[config.mk]
export PLATFORM = asap7
export DESIGN_NAME = ascon_controller
export DESIGN_NICKNAME = d
export VERILOG_FILES = /design/src/rtl/ascon_pkg.sv /design/src/rtl/ascon_round_counter.sv /design/src/rtl/ascon_controller.sv
export SDC_FILE = /design/constraint.sdc
export NUM_CORES = 1
export LEC_CHECK = 0
export BUFFER_PORTS_ARGS = -buffer_cell BUFx2_ASAP7_75t_R
export CAP_MARGIN = 20
export CORE_MARGIN = 1
export CORE_UTILIZATION = 25
export CORNER = TC
export CTS_BUF_LIST = BUFx4_ASAP7_75t_R BUFx8_ASAP7_75t_R BUFx16f_ASAP7_75t_R
export DETAILED_ROUTE_END_ITERATION = 7
export PLACE_DENSITY = 0.58
export SYNTH_ARGS = -nofsm -noshare
export SYNTH_HDL_FRONTEND = slang
export SYNTH_SLANG_ARGS = --single-unit
[constraint.sdc]
# times in ps, capacitances in fF
create_clock -name clock -period 250 [get_ports clock]
set_clock_uncertainty 20 [all_clocks]
set_input_delay 25 -clock clock [delete_from_list [all_inputs] [get_ports clock]]
set_output_delay 25 -clock clock [all_outputs]
set_load 2 [all_outputs]
[src/rtl/ascon_pkg.sv]
// Shared constants and controller state encoding for the ASCON-128 slice.
// Latency: n/a (declarations only).
// Backpressure: n/a. Controller feature macro: ASCON_CTRL_ABORT_EN.
package ascon_pkg;

  // Rounds of the initialization / finalization permutation p^a.
  localparam int C_ROUNDS_A = 12;

  // ASCON-128 initialization vector; the host places it in front of K and N.
  localparam logic [63:0] C_IV_128 = 64'h80400C0600000000;

  typedef enum logic [2:0] {
    CS_IDLE    = 3'd0,
    CS_INIT    = 3'd1,
    CS_AD_WAIT = 3'd2,
    CS_AD_RUN  = 3'd3,
    CS_PT_WAIT = 3'd4,
    CS_PT_RUN  = 3'd5,
    CS_FINAL   = 3'd6,
    CS_DONE    = 3'd7
  } t_ctrl_state;

endpackage

[src/rtl/ascon_round_counter.sv]
// Round index counter shared by INIT, data-block runs and FINAL.
// Latency: load/increment visible the cycle after the request.
// Backpressure: none; holds its value when neither load nor inc is set.
module ascon_round_counter
  import ascon_pkg::*;
(
  input  logic       clock,
  input  logic       reset,
  input  logic       i_clear,
  input  logic       i_load,
  input  logic [3:0] i_load_val,
  input  logic       i_inc,
  output logic [3:0] o_rnd,
  output logic       o_last
);

  // Every phase ends on the last p^a round index, so a single terminal count suffices.
  assign o_last = (o_rnd == 4'(C_ROUNDS_A - 1));

  // Clear has priority, then load, then increment.
  always_ff @(posedge clock) begin
    if (reset || i_clear) begin
      o_rnd <= 4'd0;
    end else if (i_load) begin
      o_rnd <= i_load_val;
    end else if (i_inc) begin
      o_rnd <= o_rnd + 4'd1;
    end
  end

endmodule

[src/rtl/ascon_controller.sv]
// Sequencing FSM for the ASCON-128 permutation: init, AD, PT, finalization, one round per clock.
// Latency: 12 init rounds, G_ROUNDS_B cycles per data block, tag valid 12 cycles after last PT handshake.
// Backpressure: o_data_ready only in the wait states; a stalled host freezes the datapath (no strobes).
// Optional feature: ASCON_CTRL_ABORT_EN adds i_abort, a synchronous return to IDLE.
module ascon_controller
  import ascon_pkg::*;
#(
  parameter int G_ROUNDS_B = 6
) (
  input  logic       clock,
  input  logic       reset,
  input  logic       i_start,
  input  logic       i_ad_present,
  input  logic       i_data_valid,
  input  logic       i_data_last,
`ifdef ASCON_CTRL_ABORT_EN
  input  logic       i_abort,
`endif
  output logic       o_data_ready,
  output logic       o_sys_enable,
  output logic       o_mux_select,
  output logic       o_enable_xor_key_begin,
  output logic       o_enable_xor_data_begin,
  output logic       o_enable_xor_key_end,
  output logic       o_enable_xor_lsb_end,
  output logic       o_enable_cipher_reg,
  output logic       o_enable_tag_reg,
  output logic       o_enable_state_reg,
  output logic [3:0] o_round,
  output logic       o_cipher_valid,
  output logic       o_busy,
  output logic       o_done
);

  localparam logic [2:0] ST_IDLE    = CS_IDLE;
  localparam logic [2:0] ST_INIT    = CS_INIT;
  localparam logic [2:0] ST_AD_WAIT = CS_AD_WAIT;
  localparam logic [2:0] ST_AD_RUN  = CS_AD_RUN;
  localparam logic [2:0] ST_PT_WAIT = CS_PT_WAIT;
  localparam logic [2:0] ST_PT_RUN  = CS_PT_RUN;
  localparam logic [2:0] ST_FINAL   = CS_FINAL;
  localparam logic [2:0] ST_DONE    = CS_DONE;

  // p^b uses the last G_ROUNDS_B round constants of p^a.
  localparam logic [3:0] R_BLK_FIRST = 4'(C_ROUNDS_A - G_ROUNDS_B);
  localparam logic [3:0] R_BLK_NEXT  = 4'(C_ROUNDS_A - G_ROUNDS_B + 1);
  // With a single p^b round the handshake cycle is also the block's final round.
  localparam bit SINGLE_ROUND_B = (G_ROUNDS_B == 1);

  logic [2:0] state, state_nxt;
  logic       ad_present_q, last_q;
  logic       abort, in_wait, hs, start_ok;
  logic       cnt_load, cnt_inc, rnd_last;
  logic [3:0] cnt_val, rnd;

`ifdef ASCON_CTRL_ABORT_EN
  assign abort = i_abort;
`else
  assign abort = 1'b0;
`endif

  assign in_wait      = (state == ST_AD_WAIT) || (state == ST_PT_WAIT);
  assign o_data_ready = in_wait && !abort;
  assign hs           = o_data_ready && i_data_valid;
  assign start_ok     = ((state == ST_IDLE) || (state == ST_DONE)) && i_start && !abort;
  assign o_busy       = (state != ST_IDLE) && (state != ST_DONE);
  assign o_done       = (state == ST_DONE);

  ascon_round_counter u_round_counter (
    .clock      (clock),
    .reset      (reset),
    .i_clear    (abort),
    .i_load     (cnt_load),
    .i_load_val (cnt_val),
    .i_inc      (cnt_inc),
    .o_rnd      (rnd),
    .o_last     (rnd_last)
  );

  // Permutation strobes and round index decoded from state, round and handshake.
  always_comb begin
    o_mux_select            = 1'b0;
    o_enable_xor_key_begin  = 1'b0;
    o_enable_xor_data_begin = 1'b0;
    o_enable_xor_key_end    = 1'b0;
    o_enable_xor_lsb_end    = 1'b0;
    o_enable_cipher_reg     = 1'b0;
    o_enable_tag_reg        = 1'b0;
    o_enable_state_reg      = 1'b0;
    o_round                 = 4'd0;
    case (state)
      ST_INIT: begin
        o_enable_state_reg   = 1'b1;
        o_mux_select         = (rnd != 4'd0);
        o_round              = rnd;
        o_enable_xor_key_end = rnd_last;
        o_enable_xor_lsb_end = rnd_last && !ad_present_q;
      end
      ST_AD_WAIT, ST_PT_WAIT: begin
        // Last PT block starts p^a at round 0; every other block starts p^b.
        o_round = ((state == ST_PT_WAIT) && i_data_last) ? 4'd0 : R_BLK_FIRST;
        if (hs) begin
          o_enable_state_reg      = 1'b1;
          o_mux_select            = 1'b1;
          o_enable_xor_data_begin = 1'b1;
          if (state == ST_PT_WAIT) begin
            o_enable_cipher_reg    = 1'b1;
            o_enable_xor_key_begin = i_data_last;
          end else begin
            o_enable_xor_lsb_end   = SINGLE_ROUND_B && i_data_last;
          end
        end
      end
      ST_AD_RUN: begin
        o_enable_state_reg   = 1'b1;
        o_mux_select         = 1'b1;
        o_round              = rnd;
        o_enable_xor_lsb_end = rnd_last && last_q;
      end
      ST_PT_RUN: begin
        o_enable_state_reg = 1'b1;
        o_mux_select       = 1'b1;
        o_round            = rnd;
      end
      ST_FINAL: begin
        o_enable_state_reg   = 1'b1;
        o_mux_select         = 1'b1;
        o_round              = rnd;
        o_enable_xor_key_end = rnd_last;
        o_enable_tag_reg     = rnd_last;
      end
      default: ;
    endcase
  end

  // Next-state and round counter control.
  always_comb begin
    state_nxt = state;
    cnt_load  = 1'b0;
    cnt_val   = 4'd0;
    cnt_inc   = 1'b0;
    case (state)
      ST_IDLE, ST_DONE: begin
        if (start_ok) begin
          state_nxt = ST_INIT;
          cnt_load  = 1'b1;
        end
      end
      ST_INIT: begin
        if (rnd_last) state_nxt = ad_present_q ? ST_AD_WAIT : ST_PT_WAIT;
        else          cnt_inc   = 1'b1;
      end
      ST_AD_WAIT: begin
        if (hs) begin
          cnt_load = 1'b1;
          cnt_val  = R_BLK_NEXT;
          if (SINGLE_ROUND_B) state_nxt = i_data_last ? ST_PT_WAIT : ST_AD_WAIT;
          else                state_nxt = ST_AD_RUN;
        end
      end
      ST_AD_RUN: begin
        if (rnd_last) state_nxt = last_q ? ST_PT_WAIT : ST_AD_WAIT;
        else          cnt_inc   = 1'b1;
      end
      ST_PT_WAIT: begin
        if (hs) begin
          cnt_load = 1'b1;
          if (i_data_last) begin
            state_nxt = ST_FINAL;
            cnt_val   = 4'd1;
          end else begin
            cnt_val   = R_BLK_NEXT;
            state_nxt = SINGLE_ROUND_B ? ST_PT_WAIT : ST_PT_RUN;
          end
        end
      end
      ST_PT_RUN: begin
        if (rnd_last) state_nxt = ST_PT_WAIT;
        else          cnt_inc   = 1'b1;
      end
      ST_FINAL: begin
        if (rnd_last) state_nxt = ST_DONE;
        else          cnt_inc   = 1'b1;
      end
      default: state_nxt = ST_IDLE;
    endcase
  end

  // State, sticky system enable, cipher-valid pulse and phase flags.
  always_ff @(posedge clock) begin
    if (reset || abort) begin
      state          <= ST_IDLE;
      o_sys_enable   <= 1'b0;
      o_cipher_valid <= 1'b0;
      ad_present_q   <= 1'b0;
      last_q         <= 1'b0;
    end else begin
      state          <= state_nxt;
      o_cipher_valid <= hs && (state == ST_PT_WAIT);
      if (start_ok) begin
        o_sys_enable <= 1'b1;
        ad_present_q <= i_ad_present;
      end
      if (hs) last_q <= i_data_last;
    end
  end

endmodule

==> qor.txt, run 1 <==
total power after layout = 224 µW
total via count after detailed routing = 1393
maximum fanout along the worst path = 5
launch instance of the worst min-delay path = i_ad_present
Inserted Diodes = 0
crit path setup slack, layout = -45.6 ps
static leakage = 31.5 nW
Min Clock Period, post-route = 296 ps
distinct cell type count after synthesis = 32
chip height = 9.64 µm
storage element area = 3.22 µm²
number of optimization iterations in the first detailed-route pass = 3
Register-to-Register Path Depth = 8
Hold Path Stages = 3
average wire per cell in the routed design = 1.50 µm
post-synthesis instance area = 14.6 µm²
number of failing setup endpoints in the final timing report = 23
critical path data required time = 205 ps
GR Util All Layers = 5.33%
deepest clock path buffer count = 2
half-perimeter wire length of the detailed placement result = 269 µm
count of buffers from port buffering = 22
routed vias/inst = 5.55
ratio of total power to cell area = 9100 nW/µm²
Final Max Slew Viols = 0
R2R Path End = u_round_counter.o_rnd[1]
global-route wire length before repair = 609 µm
beginning of the worst register-to-register path = state[1]
number of max-capacitance violations reported = 0
IO Count = 23
net count reported at finish = 202
synthesized net count = 127
Skew-Pair Late Insertion Delay = 49 ps
worst-case hold path end point = ad_present_q
violations in the final reports = negative setup slack
area taken by multi-input logic gates = 10.4 µm²
max frequency = 3380 MHz
Hold Violations, Final = 0
synthesis-stage register bit count = 11
master cell of the clock root buffer = BUFx4
Avg Inst Size Synth = 0.121 µm²
Cells after Synth = 121
overall die area = 93.0 µm²
peak ir drop on the vdd network = 1.95 mV
signed area change from the synthesized netlist to the final layout = 68.5%
# DRC = 0
Iter 0 DRT Violations = 29
number of filler instances in the final layout = 275
overflow left after global routing = 0
reg-to-reg setup timing slack = -23 ps
DRT antenna net count = 0
dpl cell area = 19.1 µm²
core region area = 57.6 µm²
sequential share of the synthesized area = 22.0%
transition at the pin with the smallest max-transition slack = 47.5 ps
maximum number of pins on one net before global-route repair = 9
result of the run = finished, violations left
Critical Path Source Type = register
critical path endpoint category = primary output
crit share post-route = 118%
vias in the first global route = 1358
TritonCTS buffer count = 3
clock tree from TritonCTS = done
setup repair after global routing missed its margin = yes
critical path class = register to primary output
Total Wirelength = 377 µm
remaining max-slew budget at the tightest pin = 85.2%
clk sink count = 11
worst hold-check path type = input pin to register
effective utilization at floorplan = 25.4%
num rows = 28
CTS clk-pin slew, worst paths = 16 ps
chip width = 9.64 µm
share of layout cells above drive strength 1 = 64.1%
synth warn = 1
total non-filler cell area in the finished layout = 24.6 µm²
GPL Wtd Cong = 0.520
deepest level of the CTS H-tree = 1
Worst Path Arrival = 251 ps
-- cell type report --
| cell class | count | area share, % |
|---|---|---|
| inverters | 14 | 2.73 |
| well taps | 56 | 6.64 |
| multi-input cells | 88 | 42.2 |
| repair buffers | 78 | 33.7 |
| flip-flops and latches | 11 | 13.1 |
| clock buffers | 4 | 1.66 |
-- logic make-up after synthesis --
family	after synthesis	synth area share [%]
AO/OA/AOI/OAI	37	30.1
XOR/XNOR	2	2.20
adder cells (fa/ha/maj)	1	0.898
buffers and inverters	22	13.0
flip-flops	11	22.0
AND/OR/NAND/NOR	48	31.8
-- critical path, cell delays in order (launching register included) --
cell and delay [ps]:
DFFHQNx1 58, BUFx6f 28, BUFx12f 20, XOR2x2 32, AND2x4 21, NAND2x2 11, INVx1 10, BUFx3 18
-- stage by stage --
step	setup slack, ps	TNS [ps]	utilization (%)	hold slack, ps	cells
final	-45.6	-557	42.8	5.95	251
after global routing	-53.4	-712	42.8	5.56	251
after CTS	-46.6	-541	41.1	1.84	246
after detailed placement	-4.99	-10.3	33.2	34.2	217
after global placement	-3.23	-8.42	33.2	33.4	217
after floorplan	-3.57	-11.3	-	20.6	121
-- registers in the layout, summed over array words and instances, names as in the netlist --
register and cells:
ad_present_q 1, u_round_counter.o_rnd 4, last_q 1, o_cipher_valid 1, state 3, o_sys_enable 1
-- repair_timing --
action	4_1_cts	5_1_grt
hold endpoints to repair	7	0
endpoints found under the setup margin	15	23
cloned	1	0
resized for setup	56	16
hold buffers	5	0
pin swaps	18	16
setup buffers	19	9
-- synth_stat cells --
| cell | number | area [µm²] |
|---|---|---|
| BUFx12f | 1 | 0.262 |
| OA21x2 | 4 | 0.408 |
| AND2x4 | 1 | 0.146 |
| XOR2x2 | 1 | 0.160 |
| OR2x2 | 3 | 0.262 |
| NOR2x2 | 1 | 0.146 |
| BUFx3 | 1 | 0.0875 |
| BUFx8 | 3 | 0.525 |
| OR3x1 | 4 | 0.350 |
| OR4x1 | 1 | 0.102 |
| AO21x2 | 1 | 0.102 |
| OA211x2 | 4 | 0.467 |
| AO22x1 | 1 | 0.131 |
| NAND2x1 | 7 | 0.612 |
| BUFx6f | 2 | 0.292 |
| AOI21x1 | 5 | 0.583 |
| XNOR2x2 | 1 | 0.160 |
| NOR3x2 | 1 | 0.292 |
| AO211x2 | 1 | 0.233 |
| NOR2x1 | 8 | 0.700 |
| OAI21x1 | 3 | 0.350 |
| NAND3x1 | 1 | 0.160 |
| AOI221x1 | 4 | 0.816 |
| AND2x2 | 12 | 1.05 |
| BUFx4f | 1 | 0.117 |
| AND3x1 | 6 | 0.525 |
| AO21x1 | 13 | 1.14 |
| MAJx2 | 1 | 0.131 |
| AOI211x1 | 1 | 0.175 |
| AND4x1 | 3 | 0.306 |
| DFFHQNx1 | 11 | 3.21 |
| INVx1 | 14 | 0.612 |
-- how the worst max path moves through the flow --
stage,from,endpoint,slack (ps),cells after the start
after floorplan,state[2],state[2],-4,6
after global placement,state[1],last_q,-3,7
after detailed placement,state[1],last_q,-5,7
after CTS,state[2],o_round[1],-47,6
after global routing,state[1],o_enable_xor_data_begin,-53,7
final,state[1],o_enable_xor_data_begin,-46,7
-- cell usage in the layout (no fill, tap or decap), types with 3 or more instances in the layout --
master and count:
AND2x4 6, AND2x2 7, AND4x1 3, INVx1 11
OAI21x1 3, AOI21x1 5, DFFHQNx1 10, BUFx2 13
OR3x1 4, OR2x2 3, AND3x1 4, BUFx4 4
OA211x2 4, NOR2x1 4, OA21x2 4, NAND2x1 5
AOI221x1 4, AO21x1 13, BUFx3 40, BUFx6f 22
NOR2x2 5
-- power by group --
group	internal, mW	switching (mW)
Clock	0.0285	0.0182
Sequential	0.0589	0.00398
Combinational	0.0643	0.0500
Total	0.152	0.0722
-- per-layer routing --
layer / track usage [%] / wire (µm) / up-vias
M1: - / - / 560
M2: 9.86 / 139 / 755
M3: 12.4 / 203 / 61
M4: 1.59 / 20 / 17
M5: 1.70 / 14 / 0
M6: 0 / 0 / 0
M7: 0 / 0 / -
No activity file was read; power rests on OpenSTA's default activity.
==> run 2: changes to the inputs <==
==> constraint.sdc (replaced) <==
# times in ps, capacitances in fF
create_clock -name clock -period 250 [get_ports clock]
set_clock_uncertainty 20 [all_clocks]
set_input_delay 12.5 -clock clock [delete_from_list [all_inputs] [get_ports clock]]
set_output_delay 12.5 -clock clock [all_outputs]
set_load 2 [all_outputs]
==> run 2 against run 1 <==
Compared with the run above: final cell count decreased by 1.6%; the flow still finishes with violations (negative setup slack); via count decreased by 3.3%; register-to-register slack about the same; highest routed layer unchanged; wire length increased by 0.53%; largest cell class unchanged; sequential share of layout area increased by 0.37 points; core utilization decreased by 1.2 points; critical path depth decreased by 1; power increased by 0.62%; sequential power increased by 0.6%; worst hold slack got worse by 4.5 ps.
==> qor.txt, run 2 (synthesis gave the netlist of run 1 again) <==
maximum number of pins on one net before global-route repair = 8
violations in the final reports = negative setup slack
setup total negative slack = -439 ps
vias in the first global route = 1277
share of layout cells above drive strength 1 = 63.4%
Worst Path Arrival = 252 ps
Hold Violations, Final = 0
crit share post-route = 114%
most repeated library cell on the critical path = BUFx6f
peak ir drop on the vdd network = 1.92 mV
signed area change from the synthesized netlist to the final layout = 63.8%
deepest clock path buffer count = 2
stages on the worst setup path = 6
overall die area = 93.0 µm²
CTS clk-pin slew, worst paths = 16 ps
ordered cell list for the critical path = BUFx6f > BUFx12f > OR2x2 > AO21x1 > OA211x2 > BUFx6f
most common cell after layout, fill and taps aside = BUFx3
remaining max-slew budget at the tightest pin = 83.8%
number of max-capacitance violations reported = 0
critical path endpoint category = primary output
critical path class = register to primary output
chip height = 9.64 µm
global-route wire length before repair = 598 µm
master cell of the clock root buffer = BUFx4
Total Wirelength = 379 µm
number of filler instances in the final layout = 277
ratio of total power to cell area = 9420 nW/µm²
worst hold-check path type = input pin to register
final non-filler cell total = 247
setup repair after global routing missed its margin = yes
biggest regs = u_round_counter.o_rnd x4, state x3
chip width = 9.64 µm
power share of the sequential group = 28.1%
deepest level of the CTS H-tree = 1
IO Count = 23
total power after layout = 225 µW
commonest non-fill, non-tap cells in the layout = BUFx3 (31), BUFx6f (24), BUFx2 (18)
Largest Register = u_round_counter.o_rnd
Register-to-Register Path Depth = 9
Inserted Diodes = 0
total via count after detailed routing = 1347
Critical Path Source Type = register
num rows = 28
result of the run = finished, violations left
Bufs and invs on worst path = 3
Final Max Slew Viols = 0
DRT antenna net count = 0
clk sink count = 11
overflow left after global routing = 0
internal power consumption = 152 µW
# DRC = 0
Iter 0 DRT Violations = 10
count of buffers from port buffering = 22
delay contributed by the slowest stage of the critical path = 53 ps
number of optimization iterations in the first detailed-route pass = 2
Min Clock Period, post-route = 284 ps
Largest register FFs = 4
GPL Wtd Cong = 0.526
clock tree from TritonCTS = done
logic gate share of total power = 51.0%
detailed-routed wire length on M3 = 200 µm
transition at the pin with the smallest max-transition slack = 51.9 ps
half-perimeter wire length of the detailed placement result = 272 µm
routed vias/inst = 5.45
net switching fraction of the power = 32.4%
M2 Routed Length = 141 µm
max frequency = 3520 MHz
crit path setup slack, layout = -34.2 ps
M4 WL post-DR = 26 µm
static leakage = 29.1 nW
net count reported at finish = 198
maximum fanout along the worst path = 7
TritonCTS buffer count = 3
cell type of the slowest stage on the worst timing path = DFFHQNx1
Skew-Pair Late Insertion Delay = 48 ps
effective utilization at floorplan = 25.4%
number of placed instances with taps included = 220
core region area = 57.6 µm²
critical path data required time = 218 ps
crit-path leading delay family = buffers and inverters
average wire per cell in the routed design = 1.53 µm
Hold Path Stages = 3
number of failing setup endpoints in the final timing report = 19
clock share of power = 20.9%
Net Sw Power = 73.0 µW
GR Util All Layers = 5.23%
-- run 2: changes by cell type in the layout (fill, tap and decap cells not counted), moves of 2 or more --
| cell | change |
|---|---|
| BUFx6f | +2 |
| AND2x2 | +3 |
| BUFx2 | +5 |
| AND2x4 | -3 |
| BUFx3 | -9 |
-- run 2: power by group through the flow --
stage	logic (mW)	registers (mW)	clock network (mW)
4_1_cts	0.110	0.0631	0.0474
2_1_floorplan	0.0647	0.0656	0
6_report	0.115	0.0633	0.0472
3_5_place_dp	0.0890	0.0646	0
3_3_place_gp	0.0893	0.0647	0
5_1_grt	0.119	0.0635	0.0495
-- run 2: through the flow --
| step | worst slack (ps) | area [µm²] | util [%] | hold WS, ps |
|---|---|---|---|---|
| after floorplan | -3.57 | 14.6 | - | 8.13 |
| after global placement | -3.01 | 19.3 | 33.6 | 24.4 |
| after detailed placement | -3.10 | 19.3 | 33.6 | 24.6 |
| after CTS | -34.2 | 22.9 | 39.8 | 0.704 |
| after global routing | -42.4 | 23.9 | 41.6 | 1.99 |
| final | -34.2 | 23.9 | 41.6 | 1.49 |
-- run 2: worst register-to-register path, stage by stage (launching register included) --
cell	delay, ps
DFFHQNx1	53
BUFx6f	25
BUFx6f	20
NOR2x2	14
XNOR2x2	42
BUFx6f	21
BUFx6f	18
NOR2x2	13
NOR2x1	16
AOI221x1	18
-- run 2: metal layers --
layer / track usage [%] / part of all wire [%]
M7: 0 / 0
M6: 0 / 0
M5: 1.28 / 2.9
M4: 1.86 / 6.9
M3: 11.5 / 53
M2: 10.5 / 37
-- run 2: area by class of cell --
cell class              instances  area (µm²)  share of cell area, %
repair buffers                 74        7.79                   32.5
multi-input cells              88        10.2                   42.7
well taps                      56        1.63                   6.83
inverters                      14       0.671                   2.80
flip-flops and latches         11        3.22                   13.5
clock buffers                   4       0.408                   1.71
-- run 2: what timing repair did --
action	in CTS	in global routing
endpoints found under the setup margin	14	21
hold endpoints to repair	9	0
pin swaps	14	10
resized for setup	39	12
hold buffers	7	0
setup buffers	13	4
-- run 2: worst paths after layout --
kind                     start                        to  slack (ps)
setup reg to reg      state[2]  u_round_counter.o_rnd[1]         -22
hold reg to reg   o_sys_enable              o_sys_enable          33
hold / removal    i_data_valid                    last_q           1
setup / recovery      state[2]                o_round[1]         -34
==> run 3: changes to the inputs <==
Settings changed: PLACE_DENSITY 0.58 to 0.56.
Clock period 250 ps to 270 ps, I/O delays scaled along.
==> run 3 against run 2 <==
Compared with the run above: the flow still finishes with violations (negative setup slack); clock-buffer cell count did not move; cell area is 13% lower; core utilization down 5.3 points; via count is 8.0% lower; sequential share of layout area increased by 1.9 points; final cell count shrank 8.5%; power shrank 16%; global-route usage is 0.53 points lower; wire length is 12% lower; sequential power down 8.7%; clock power down 8.7%; register-to-register slack better by 25 ps; critical endpoint unchanged.
==> qor.txt, run 3 (synthesis gave the netlist of run 1 again) <==
Min Clock Period, post-route = 275 ps
setup total negative slack = -14.6 ps
ratio of total power to cell area = 9030 nW/µm²
Worst Path Arrival = 241 ps
Bufs and invs on worst path = 2
maximum fanout along the worst path = 5
number of max-capacitance violations reported = 0
Inserted Diodes = 0
half-perimeter wire length of the detailed placement result = 245 µm
placement-stage worst setup slack = 13.4 ps
max frequency = 3640 MHz
clock tree from TritonCTS = done
critical path endpoint category = primary output
total non-filler cell area in the finished layout = 20.9 µm²
vias in the first global route = 1181
master cell of the clock root buffer = BUFx4
peak ir drop on the vdd network = 1.98 mV
transition at the pin with the smallest max-transition slack = 54.0 ps
crit share post-route = 102%
deepest clock path buffer count = 2
deepest level of the CTS H-tree = 1
share of layout cells above drive strength 1 = 55.9%
chip height = 9.64 µm
critical path class = register to primary output
Largest register FFs = 4
overall die area = 93.0 µm²
number of optimization iterations in the first detailed-route pass = 2
critical path data required time = 237 ps
number of failing setup endpoints in the final timing report = 6
cell type of the slowest stage on the worst timing path = DFFHQNx1
delay contributed by the slowest stage of the critical path = 61 ps
net count reported at finish = 177
effective utilization at floorplan = 25.4%
static leakage = 22.5 nW
signed area change from the synthesized netlist to the final layout = 42.8%
remaining max-slew budget at the tightest pin = 83.1%
count of buffers from port buffering = 22
total via count after detailed routing = 1239
Total Wirelength = 334 µm
IO Count = 23
result of the run = finished, violations left
crit-path leading delay family = flip-flops
GR Util All Layers = 4.70%
chip width = 9.64 µm
total power after layout = 188 µW
CTS clk-pin slew, worst paths = 16 ps
biggest regs = u_round_counter.o_rnd x4, state x3
Skew-Pair Late Insertion Delay = 48 ps
maximum number of pins on one net before global-route repair = 12
setup repair after global routing missed its margin = yes
commonest non-fill, non-tap cells in the layout = BUFx2 (22), BUFx3 (22), AO21x1 (13)
GPL Wtd Cong = 0.484
routed vias/inst = 5.48
ordered cell list for the critical path = BUFx6f > OR2x2 > AO21x1 > OA211x2 > BUFx6f
violations in the final reports = negative setup slack
Iter 0 DRT Violations = 24
most repeated library cell on the critical path = BUFx6f
overflow left after global routing = 0
crit path setup slack, layout = -4.62 ps
clk sink count = 11
core region area = 57.6 µm²
# DRC = 0
Hold Violations, Final = 0
worst hold-check path type = input pin to register
Critical Path Source Type = register
Largest Register = u_round_counter.o_rnd
Final Max Slew Viols = 0
average wire per cell in the routed design = 1.48 µm
dpl cell area = 17.6 µm²
global-route wire length before repair = 539 µm
num rows = 28
DRT antenna net count = 0
TritonCTS buffer count = 3
==> run 3: changes by cell type in the layout (fill, tap and decap cells not counted), sizes merged <==
cell	delta
BUF	-21
==> run 3: final cells by class <==
type	instances	area, µm²
tap	56	1.63
inverter	14	0.685
sequential	11	3.21
timing repair buffer	53	4.96
multi-input combinational	88	9.97
clock buffer	4	0.408
fill	298	36.7
==> run 3: what timing repair did <==
item                                   in CTS  in global routing
resized for setup                          19                  5
pin swaps                                   6                  7
gates cloned                                0                  0
setup buffers                              10                  5
hold buffers                                7                  0
setup endpoints to repair                   9                  9
endpoints found under the hold margin       9                  0
==> run 3: where the power goes <==
part,internal [mW],switching [mW],leakage [nW]
Combinational,0.0462,0.0413,19.6
Clock,0.0264,0.0167,0.477
Sequential,0.0543,0.00346,2.45
==> run 3: layer usage <==
layer / routed length (µm) / up-vias / part of all wire, % / track usage (%)
M7: 0 / - / 0 / 0
M6: 0 / 0 / 0 / 0
M5: 14 / 0 / 4.2 / 1.28
M4: 20 / 22 / 6.0 / 1.86
M3: 171 / 53 / 51 / 9.95
M2: 128 / 654 / 38 / 9.59
M1: - / 510 / - / -
==> run 3: stage by stage <==
step                      hold WS [ps]  std cells  util, %
final                             4.50        226     36.2
after global routing              3.09        226     36.2
after CTS                         2.93        221     35.1
after detailed placement          27.2        202     30.6
after global placement            27.0        202     30.6
after floorplan                   10.5        121        -
==> run 3: worst paths after layout <==
path / startpoint / endpoint / slack (ps) / depth (start not counted)
max: state[2] / o_round[1] / -5 / 5
min: i_data_last / last_q / 5 / 3
max reg2reg: state[1] / state[2] / 4 / 7
min reg2reg: o_sys_enable / o_sys_enable / 34 / 1
==> run 3: worst register-to-register path, stage delays in order, from the launching register on <==
cell and delay (ps):
DFFHQNx1 54, BUFx6f 24, BUFx12f 21, NOR2x2 13, OR4x1 41, AO21x1 28
OA211x2 37, AO21x2 25
